$ cat src/rtl/reg_dump_reader_pkg.sv
// Shared constants and FSM encoding for the register-file dump reader.
// Defaults match the core's register file instantiation.
package reg_dump_reader_pkg;

  localparam int unsigned NumRegsDef = 32;
  localparam int unsigned AddrWDef   = 5;
  localparam int unsigned DataWDef   = 32;

  typedef enum logic [1:0] {
    StIdle = 2'd0,
    StRead = 2'd1,
    StHold = 2'd2,
    StDone = 2'd3
  } state_e;

endpackage

$ cat src/rtl/reg_dump_reader.sv
// Walks the register file read port over 0..NUM_REGS-1 and streams each word
// out on a valid/ready interface tagged with its index and a last flag.
module reg_dump_reader
  import reg_dump_reader_pkg::*;
#(
  parameter int unsigned NUM_REGS = NumRegsDef,
  parameter int unsigned ADDR_W   = AddrWDef,
  parameter int unsigned DATA_W   = DataWDef
) (
  input  logic              clkin,
  input  logic              reset,
  input  logic              start,
  input  logic              abort,
  output logic [ADDR_W-1:0] rd_addr,
  input  logic [DATA_W-1:0] rd_data,
  output logic              out_valid,
  input  logic              out_ready,
  output logic [DATA_W-1:0] out_data,
  output logic [ADDR_W-1:0] out_index,
  output logic              out_last,
  output logic              busy,
  output logic              done
);

  localparam logic [ADDR_W-1:0] LastAddr = ADDR_W'(NUM_REGS - 1);

  state_e              state_q, state_d;
  logic [ADDR_W-1:0]   rd_addr_q, rd_addr_d;
  logic                valid_q, valid_d;
  logic [DATA_W-1:0]   data_q, data_d;
  logic [ADDR_W-1:0]   index_q, index_d;
  logic                last_q, last_d;

  always_comb begin
    state_d   = state_q;
    rd_addr_d = rd_addr_q;
    valid_d   = valid_q;
    data_d    = data_q;
    index_d   = index_q;
    last_d    = last_q;
    unique case (state_q)
      StIdle: begin
        if (start && !abort) begin
          state_d   = StRead;
          rd_addr_d = '0;
        end
      end
      StRead: begin
        if (abort) begin
          state_d   = StIdle;
          valid_d   = 1'b0;
          rd_addr_d = '0;
        end else begin
          data_d  = rd_data;
          index_d = rd_addr_q;
          last_d  = (rd_addr_q == LastAddr);
          valid_d = 1'b1;
          state_d = StHold;
        end
      end
      StHold: begin
        // Abort wins over a same-cycle handshake; that word is dropped.
        if (abort) begin
          state_d   = StIdle;
          valid_d   = 1'b0;
          rd_addr_d = '0;
        end else if (out_ready) begin
          valid_d = 1'b0;
          if (last_q) begin
            state_d = StDone;
          end else begin
            rd_addr_d = rd_addr_q + ADDR_W'(1);
            state_d   = StRead;
          end
        end
      end
      StDone: begin
        state_d   = StIdle;
        rd_addr_d = '0;
      end
      default: state_d = StIdle;
    endcase
  end

  always_ff @(posedge clkin or negedge reset) begin
    if (!reset) begin
      state_q   <= StIdle;
      rd_addr_q <= '0;
      valid_q   <= 1'b0;
      data_q    <= '0;
      index_q   <= '0;
      last_q    <= 1'b0;
    end else begin
      state_q   <= state_d;
      rd_addr_q <= rd_addr_d;
      valid_q   <= valid_d;
      data_q    <= data_d;
      index_q   <= index_d;
      last_q    <= last_d;
    end
  end

  assign rd_addr   = rd_addr_q;
  assign out_valid = valid_q;
  assign out_data  = data_q;
  assign out_index = index_q;
  assign out_last  = last_q;
  assign busy      = (state_q == StRead) || (state_q == StHold);
  assign done      = (state_q == StDone);

endmodule

$ cat config.mk
export PLATFORM = ihp-sg13g2
export DESIGN_NAME = reg_dump_reader
export DESIGN_NICKNAME = d
export VERILOG_FILES = /design/src/rtl/reg_dump_reader_pkg.sv /design/src/rtl/reg_dump_reader.sv
export SDC_FILE = /design/constraint.sdc
export NUM_CORES = 1
export LEC_CHECK = 0
export BUFFER_PORTS_ARGS = -buffer_cell sg13g2_buf_2
export CAP_MARGIN = 20
export CELL_PAD_IN_SITES_DETAIL_PLACEMENT = 1
export CELL_PAD_IN_SITES_GLOBAL_PLACEMENT = 2
export CORE_AREA = 18 18 139 142
export DETAILED_ROUTE_END_ITERATION = 8
export DIE_AREA = 0 0 157 160
export PLACE_DENSITY_LB_ADDON = 0.05
export SYNTH_ARGS = -nofsm -noshare
export SYNTH_HDL_FRONTEND = slang
export SYNTH_SLANG_ARGS = --single-unit
$ cat constraint.sdc
create_clock -name clkin -period 1.2 [get_ports clkin]
set_input_delay 0.24 -clock clkin [delete_from_list [all_inputs] [get_ports clkin]]
set_output_delay 0.24 -clock clkin [all_outputs]
set_load 0.01 [all_outputs]
==> results of run 1 <==
==> registers in the layout, indices dropped and copies added, names as in the netlist <==
register / cells
out_index: 5
rd_addr: 5
out_valid: 1
out_data: 32
state_q: 2
out_last: 1
==> layer usage <==
metal	vias to the layer above	wire length [µm]	part of all wire
Metal5	-	0	0
Metal4	0	0	0
Metal3	0	3529	0.44
Metal1	737	-	-
Metal2	614	4575	0.56
==> worst max path at each step <==
| stage | slack, ns | from | endpoint | depth (start not counted) |
|---|---|---|---|---|
| global placement | 0.08 | abort | out_data[31] | 5 |
| detailed placement | 0.03 | abort | out_data[31] | 5 |
| finish | 0.14 | state_q[1] | done | 3 |
| global route | 0.02 | state_q[0] | busy | 4 |
| CTS | 0.05 | state_q[0] | busy | 4 |
| floorplan | 0.23 | state_q[0] | out_index[3] | 6 |
==> critical path, stage by stage, from the launching register on <==
cell and delay (ns):
dfrbpq_1 0.22, buf_1 0.16, and2_1 0.13, buf_2 0.09
==> metrics by stage <==
| step | util | hold slack (ns) | cells | total power, mW | cell area, µm² |
|---|---|---|---|---|---|
| after floorplan | - | 0.2959 | 141 | 3.034 | 3596 |
| after global placement | 0.2943 | 0.2951 | 232 | 3.437 | 4289 |
| after detailed placement | 0.2943 | 0.3086 | 232 | 3.449 | 4289 |
| after CTS | 0.3040 | 0.1532 | 243 | 4.085 | 4431 |
| after global routing | 0.3042 | 0.1524 | 243 | 4.226 | 4433 |
| final | 0.3042 | 0.1695 | 243 | 4.019 | 4433 |
==> cells in the final DEF (no fill, tap or decap), types with 4 or more instances in the layout <==
master,n
nand2_1,5
nor2_1,5
a21oi_1,8
buf_4,9
o21ai_1,4
mux2_1,30
inv_1,6
buf_1,8
mux2_2,8
buf_2,88
dfrbpq_1,46
nor2b_1,4
==> cell type report <==
type | count | share of cell area
sequential | 46 | 0.5084
multi-input combinational | 85 | 0.2562
inverter | 4 | 0.004912
timing repair buffer | 97 | 0.1985
clock inverter | 2 | 0.002456
clock buffer | 9 | 0.02947
==> logic make-up after synthesis <==
group                  synth area share
and+or+nand+nor                 0.08022
muxes                            0.1958
DFF                              0.6267
AOI/OAI and AO/OA               0.03984
buffers and inverters           0.05752
==> power groups by stage <==
stage                     clock, mW  sequential (mW)  combinational (mW)
after floorplan                   0             2.74               0.294
after global placement            0             2.68               0.754
after detailed placement          0             2.69               0.757
after CTS                     0.659             2.67               0.760
after global routing          0.718             2.70               0.812
final                         0.622             2.66               0.735
==> impl_metrics.json, run 1 <==
{
  "antenna_found_initial": 0,
  "io_pins": 83,
  "power.leakage_nw": 637.1,
  "grt_pass1_wl_um": 12320,
  "ant_nets": 0,
  "cts_resized": 0,
  "setup_tns_ns": 0,
  "diodes": 0,
  "p_clk_frac": 0.155,
  "crit_required_ns": 0.96,
  "clock_latency_ns": 0.23,
  "globalRoutemetal2Util": 0.1141,
  "hpwl_um": 6560,
  "vias": 1351,
  "globalplace.congestion": 0.4766,
  "rows": 32,
  "hold_viol_final": 0,
  "taps": 0,
  "crit_path_end_kind": "output pin",
  "drv_fanout": 0,
  "yosys_warnings": 1,
  "intPower_mw": 3.250,
  "ys.flop_type": "dfrbpq_1",
  "cts.htree.levels": 3,
  "worst_setup_hold_path_clk_slew_ns": 0.05,
  "synth_area_per_cell_um2": 25.50,
  "synth_seq_cells": 46,
  "holdBufCountCts": 0,
  "fillCellCount": 1036,
  "period_share": 0.8855,
  "use_metal3": 0.07401,
  "synthTopCellsByArea": "dfrbpq_1 (63%), mux2_1 (15%), mux2_2 (4.4%), buf_8 (2.6%), buf_16 (2.5%)",
  "rrSetupSlack_ns": 0.15,
  "cts_buffer_depth": 2,
  "arrival_ns": 0.82,
  "p_per_area_nw_per_um2": 906.6,
  "fin_ws_ns": 0.1374,
  "multi_input_area_um2": 1136,
  "hold_class": "input pin to flop",
  "cts_tree": "done",
  "layout.nets": 280,
  "top_usage_layer": "Metal2",
  "skew_ns": 0.007184,
  "grtUsageTotal": 0.04611,
  "overflow": 0,
  "synth_top_area_frac": 0.6267,
  "finalCriticalPeriod_ns": 1.063,
  "final_layout_size_suffix_gt1_frac": 0.4486,
  "hp-start": "abort",
  "synth.most_common_cell": "dfrbpq_1",
  "post-cts-setup-buffer-count": 0,
  "root_buffer": "buf_4",
  "wirelength_um": 8104,
  "ys_top_cells_by_count": "dfrbpq_1 (46), mux2_1 (30), a21oi_1 (8), mux2_2 (8)",
  "areaGrowthSynthToFinish_pct": 23.26,
  "combPwrFrac": 0.183,
  "firstDrtPassIters": 4,
  "worstPathMaxFanout": 6,
  "rr_worst_depth": 4,
  "worst_pin_slew_ns": 0.2266,
  "swShare": 0.1911,
  "grt_max_degree": 9,
  "yosysSeqAreaShare": 0.6267,
  "status": "completed",
  "syn_area_um2": 3596,
  "fmax_mhz": 941.1,
  "dieArea_um2": 25120,
  "worstSetupPathType": "flop to output pin",
  "use_metal4": 0,
  "rsz0062_at_grt": "no",
  "numCtsBuffers": 9,
  "viasPerCell": 5.560,
  "switchingPower_uw": 767.8,
  "setup_viol": 0,
  "synthCells": 141,
  "seqCellArea_um2": 2253,
  "clock-sinks": 46,
  "r2r_end": "out_data[31]",
  "place.port_buffers": 82,
  "dp_slack_ns": 0.03301,
  "core_um2": 14570,
  "seq_power_share": 0.662,
  "die_height_um": 160,
  "yosysTopAreaCell": "dfrbpq_1",
  "grt_pass1_vias": 1606,
  "chipWidth_um": 157,
  "hold_path_depth": 2,
  "route.detailed.drc": 0,
  "start_util": 0.2468,
  "slew_headroom": 0.9096,
  "ys_types": 23,
  "hold_end": "state_q[1]",
  "start_kind": "flop",
  "synth_nets": 178,
  "max_cap_viol_count": 0,
  "slew_violations": 0,
  "wl_per_cell_um": 33.35,
  "first_iter_violations": 24,
  "peakVddDrop_mv": 6.069,
  "r2r-start": "state_q[0]"
}
No activity file was read; power rests on OpenSTA's default activity.
==> inputs of run 2 (changes only) <==
REMOVE_ABC_BUFFERS = 1   (was default)
SETUP_SLACK_MARGIN = 0.4   (was default)
==> run 2 against run 1 <==
Global-route usage is essentially flat. Flip-flop and latch count is the same. Clock-buffer cell count is the same. Clock skew is essentially flat. Die area is the same. Largest power group unchanged. Critical path type unchanged. Clock power is essentially flat. Cell count grew 15%. Highest routed layer is now Metal4. Wire length grew 5.8%. Hold slack lost 0.018 ns. First-iteration DRC count grew 130%. Largest cell class unchanged. Worst setup slack gained 0.0084 ns.
==> impl_metrics.json, run 2 (synthesized netlist as in run 1, its figures left out) <==
{
  "rows": 32,
  "chipWidth_um": 157,
  "cpMaxStageDelayCell": "dfrbpq_2",
  "use_metal3": 0.07060,
  "top_usage_layer": "Metal2",
  "layout.nets": 317,
  "slew_violations": 0,
  "dr_wl_metal4_um": 58,
  "cts_buffer_depth": 2,
  "cpPeakStageDelay_ns": 0.21,
  "finalCriticalPeriod_ns": 1.054,
  "crit_chain": "buf_8, nor2b_2, or2_2, buf_8",
  "dieArea_um2": 25120,
  "p_clk_frac": 0.148,
  "fmax_mhz": 948.6,
  "overflow": 0,
  "fillCellCount": 1003,
  "cpMostUsedCell": "buf_8",
  "grt_max_degree": 9,
  "root_buffer": "buf_4",
  "p_per_area_nw_per_um2": 816.4,
  "worstSetupPathType": "flop to output pin",
  "largest_reg_flops": 32,
  "areaGrowthSynthToFinish_pct": 42.99,
  "hpwl_um": 6380,
  "first_iter_violations": 55,
  "cts_tree": "done",
  "io_pins": 83,
  "wl_metal3_um": 3678,
  "firstDrtPassIters": 4,
  "place.port_buffers": 82,
  "max_cap_viol_count": 0,
  "ant_nets": 0,
  "drt-metal2-wl_um": 4837,
  "setup_tns_ns": 0,
  "p_total_mw": 4.198,
  "rr_worst_depth": 6,
  "period_share": 0.8785,
  "die_height_um": 160,
  "vias": 1510,
  "hold_path_depth": 2,
  "hold_end": "state_q[1]",
  "crit_required_ns": 0.96,
  "whs_ns": 0.1514,
  "crit_path_end_kind": "output pin",
  "switchingPower_uw": 806.4,
  "viasPerCell": 5.393,
  "hold_class": "input pin to flop",
  "rrSetupSlack_ns": 0.15,
  "worst_setup_hold_path_clk_slew_ns": 0.05,
  "diodes": 0,
  "use_metal4": 0,
  "start_kind": "flop",
  "hold_viol_final": 0,
  "clock-sinks": 46,
  "rsz0062_at_grt": "yes",
  "grtUsageTotal": 0.04599,
  "worstPathMaxFanout": 3,
  "holdBufCountCts": 0,
  "peakVddDrop_mv": 8.013,
  "worst_pin_slew_ns": 0.1946,
  "route.detailed.drc": 0,
  "final_cell_mix": "buf_2 (81), buf_1 (33), mux2_1 (30), dfrbpq_2 (27), dfrbpq_1 (19)",
  "setup_viol": 0,
  "globalplace.congestion": 0.4782,
  "taps": 0,
  "core_um2": 14570,
  "clock_latency_ns": 0.23,
  "cts.htree.levels": 3,
  "intPower_mw": 3.391,
  "drv_fanout": 0,
  "status": "completed",
  "hp-start": "abort",
  "swShare": 0.1921,
  "start_util": 0.2468,
  "grt_pass1_wl_um": 12470,
  "wl_per_cell_um": 30.62,
  "globalRoutemetal2Util": 0.1178,
  "r2r-start": "state_q[1]",
  "skew_ns": 0.007648,
  "slew_headroom": 0.9224,
  "combPwrFrac": 0.211,
  "seq_power_share": 0.641,
  "r2r_end": "out_data[8]",
  "numCtsBuffers": 9,
  "mostFrequentLayoutCell": "buf_2",
  "antenna_found_initial": 0,
  "wirelength_um": 8574,
  "grt_pass1_vias": 1700,
  "worst-path-buf-inv": 2,
  "power.leakage_nw": 610.5,
  "arrival_ns": 0.81,
  "final_layout_size_suffix_gt1_frac": 0.5536,
  "cp_top_family": "simple AND/OR/NAND/NOR gates"
}
[run 2: cell types whose count changed in the layout (fill, tap and decap cells not counted), moves of 2 or more]
cell,previous run,this run
buf_8,1,17
buf_16,0,3
buf_2,88,81
dfrbpq_2,0,27
buf_1,8,33
dfrbpq_1,46,19
a21oi_1,8,6
a21oi_2,0,2
[run 2: how the worst max path moves through the flow]
stage	from	to	slack (ns)	cells past startpoint
after CTS	state_q[1]	busy	0.13	4
after global routing	state_q[1]	busy	0.09	4
after floorplan	state_q[0]	out_data[10]	0.06	3
final	state_q[1]	busy	0.15	4
after detailed placement	abort	out_data[12]	0.07	5
after global placement	abort	out_data[27]	0.11	5
[run 2: power by group through the flow]
| stage | logic [mW] | clock network [mW] | registers, mW |
|---|---|---|---|
| floorplan | 0.262 | 0 | 2.74 |
| global placement | 0.750 | 0 | 2.68 |
| detailed placement | 0.750 | 0 | 2.69 |
| CTS | 0.830 | 0.650 | 2.67 |
| global route | 0.965 | 0.716 | 2.72 |
| finish | 0.887 | 0.619 | 2.69 |
[run 2: routing by layer]
layer   vias up  part of all wire
Metal1      807                 -
Metal2      691              0.56
Metal3       12              0.43
Metal4        0            0.0068
Metal5        -                 0
[run 2: final cells by class]
type	instances	area, µm²	share of cell area
sequential	46	2302	0.4478
timing repair buffer	134	1511	0.2939
multi-input combinational	85	1163	0.2262
clock buffer	9	130.6	0.02541
inverter	4	23.59	0.004587
clock inverter	2	10.89	0.002117
[run 2: through the flow]
step	utilization	std cells	area [µm²]	setup WS [ns]
2_1_floorplan	-	135	3411	0.06432
3_3_place_gp	0.2939	233	4284	0.1077
3_5_place_dp	0.2939	233	4284	0.07138
4_1_cts	0.3308	262	4821	0.1333
5_1_grt	0.3528	280	5142	0.09260
6_report	0.3528	280	5142	0.1458
[run 2: timing repair]
action / 4_1_cts / 5_1_grt
endpoints found under the setup margin: 52 / 75
gates resized for setup: 33 / 37
setup buffers: 18 / 18
pin swaps: 6 / 2
==> inputs of run 3 (changes only) <==
CORE_AREA = 18 18 92 168   (was 18 18 139 142)
DIE_AREA = 0 0 110 186   (was 0 0 157 160)
==> run 3 against run 2 <==
Clock-buffer cell count unchanged. First-iteration DRC count increased by 16%. Clock power increased by 49%. Combinational power decreased by 11%. Core utilization increased by 9.5 points. Maximum frequency increased by 7.7%. Highest routed layer unchanged. Via count decreased by 4.2%.
==> impl_metrics.json, run 3 (synthesized netlist as in run 1, its figures left out) <==
{
  "grt_max_degree": 9,
  "largest_reg_flops": 32,
  "worstPathMaxFanout": 4,
  "hold_viol_final": 0,
  "power.leakage_nw": 387.0,
  "areaGrowthSynthToFinish_pct": 34.96,
  "grt_pass1_vias": 1626,
  "globalplace.congestion": 0.5287,
  "hold_class": "input pin to flop",
  "vias": 1447,
  "arrival_ns": 1.02,
  "grt_pass1_wl_um": 11750,
  "drv_fanout": 0,
  "mostFrequentLayoutCell": "buf_2",
  "wl_per_cell_um": 30.15,
  "status": "completed",
  "taps": 0,
  "setup_viol": 0,
  "wirelength_um": 7899,
  "cts.htree.levels": 3,
  "dieArea_um2": 20460,
  "core_um2": 10830,
  "root_buffer": "buf_8",
  "cts_tree": "done",
  "die_height_um": 186,
  "peakVddDrop_mv": 4.471,
  "max_cap_viol_count": 0,
  "worst_pin_slew_ns": 0.2263,
  "rsz0062_at_grt": "yes",
  "final_cell_mix": "buf_2 (89), dfrbpq_1 (43), mux2_1 (30), buf_1 (18), buf_8 (16)",
  "crit_path_end_kind": "flop",
  "clock-sinks": 46,
  "crit_required_ns": 1.24,
  "start_kind": "flop",
  "slew_violations": 0,
  "chipWidth_um": 110,
  "clock_latency_ns": 0.17,
  "start_util": 0.3322,
  "p_total_mw": 4.386,
  "first_iter_violations": 64,
  "hpwl_um": 6219,
  "place.port_buffers": 82,
  "io_pins": 83,
  "layout.nets": 299,
  "skew_ns": 0.0009538,
  "period_share": 0.8159,
  "route.detailed.drc": 0,
  "fin_ws_ns": 0.2209,
  "cts_buffer_depth": 2,
  "setup_tns_ns": 0,
  "fmax_mhz": 1021,
  "viasPerCell": 5.523,
  "worstSetupPathType": "flop to flop",
  "whs_ns": 0.2265,
  "antenna_found_initial": 0,
  "rows": 39,
  "firstDrtPassIters": 4,
  "diodes": 0,
  "ant_nets": 0,
  "grtUsageTotal": 0.05559,
  "finalCriticalPeriod_ns": 0.9791,
  "p_per_area_nw_per_um2": 903.8,
  "slew_headroom": 0.9097,
  "overflow": 0,
  "worst_setup_hold_path_clk_slew_ns": 0.03,
  "final_layout_size_suffix_gt1_frac": 0.4809,
  "dp_slack_ns": 0.1220,
  "numCtsBuffers": 9
}
==> run 3: cell types whose count changed in the layout (fill, tap and decap cells not counted), sizes merged <==
cell	delta
buf	-18
==> run 3: timing repair <==
item	CTS	global route
setup buffers	10	6
endpoints found under the setup margin	46	50
resized for setup	14	9
hold buffers	0	0
pin swaps	4	2
==> run 3: final cells by class <==
| cell class | count | area (µm²) |
|---|---|---|
| Multi-Input combinational cell | 85 | 1156 |
| Timing Repair Buffer | 116 | 1194 |
| Fill cell | 724 | 5973 |
| Sequential cell | 46 | 2259 |
| Clock buffer | 9 | 212.3 |
| Clock inverter | 2 | 10.89 |
| Inverter | 4 | 21.77 |
==> run 3: path summary, 6_finish.rpt <==
check | cells past startpoint | slack (ns) | endpoint | start
setup / recovery | 7 | 0.22 | rd_addr[4] | state_q[0]
hold / removal | 2 | 0.23 | state_q[1] | abort
setup reg to reg | 7 | 0.22 | rd_addr[4] | state_q[0]
hold reg to reg | 2 | 0.31 | out_valid | out_valid
max in group asynchronous | 2 | 0.58 | out_index[4] | reset
min in group asynchronous | 1 | 0.32 | out_data[3] | reset
==> run 3: layer usage <==
layer | wire (µm) | vias up | part of all wire | track usage
Metal3 | 3528 | 10 | 0.45 | 0.08528
Metal5 | 0 | - | 0 | 0
Metal1 | - | 776 | - | -
Metal4 | 98 | 0 | 0.012 | 0
Metal2 | 4272 | 661 | 0.54 | 0.1457
==> run 3: through the flow <==
stage               std cells    util  instance area (µm²)
floorplan                 135       -                 3411
global placement          235  0.4025                 4358
detailed placement        235  0.4025                 4358
CTS                       256  0.4372                 4734
global route              262  0.4483                 4854
finish                    262  0.4483                 4854
==> run 3: where the power goes <==
part,switching [mW],internal (mW),total [mW]
registers,0.125,2.55,2.67
clock network,0.370,0.556,0.925
logic,0.310,0.477,0.787
==> run 3: worst max-delay path, cell delays in order, from the launching register on <==
cell	delay (ns)
dfrbpq_2	0.19
nor2b_2	0.12
buf_1	0.09
buf_2	0.08
buf_2	0.07
a22oi_1	0.09
and2_2	0.14
a22oi_1	0.07
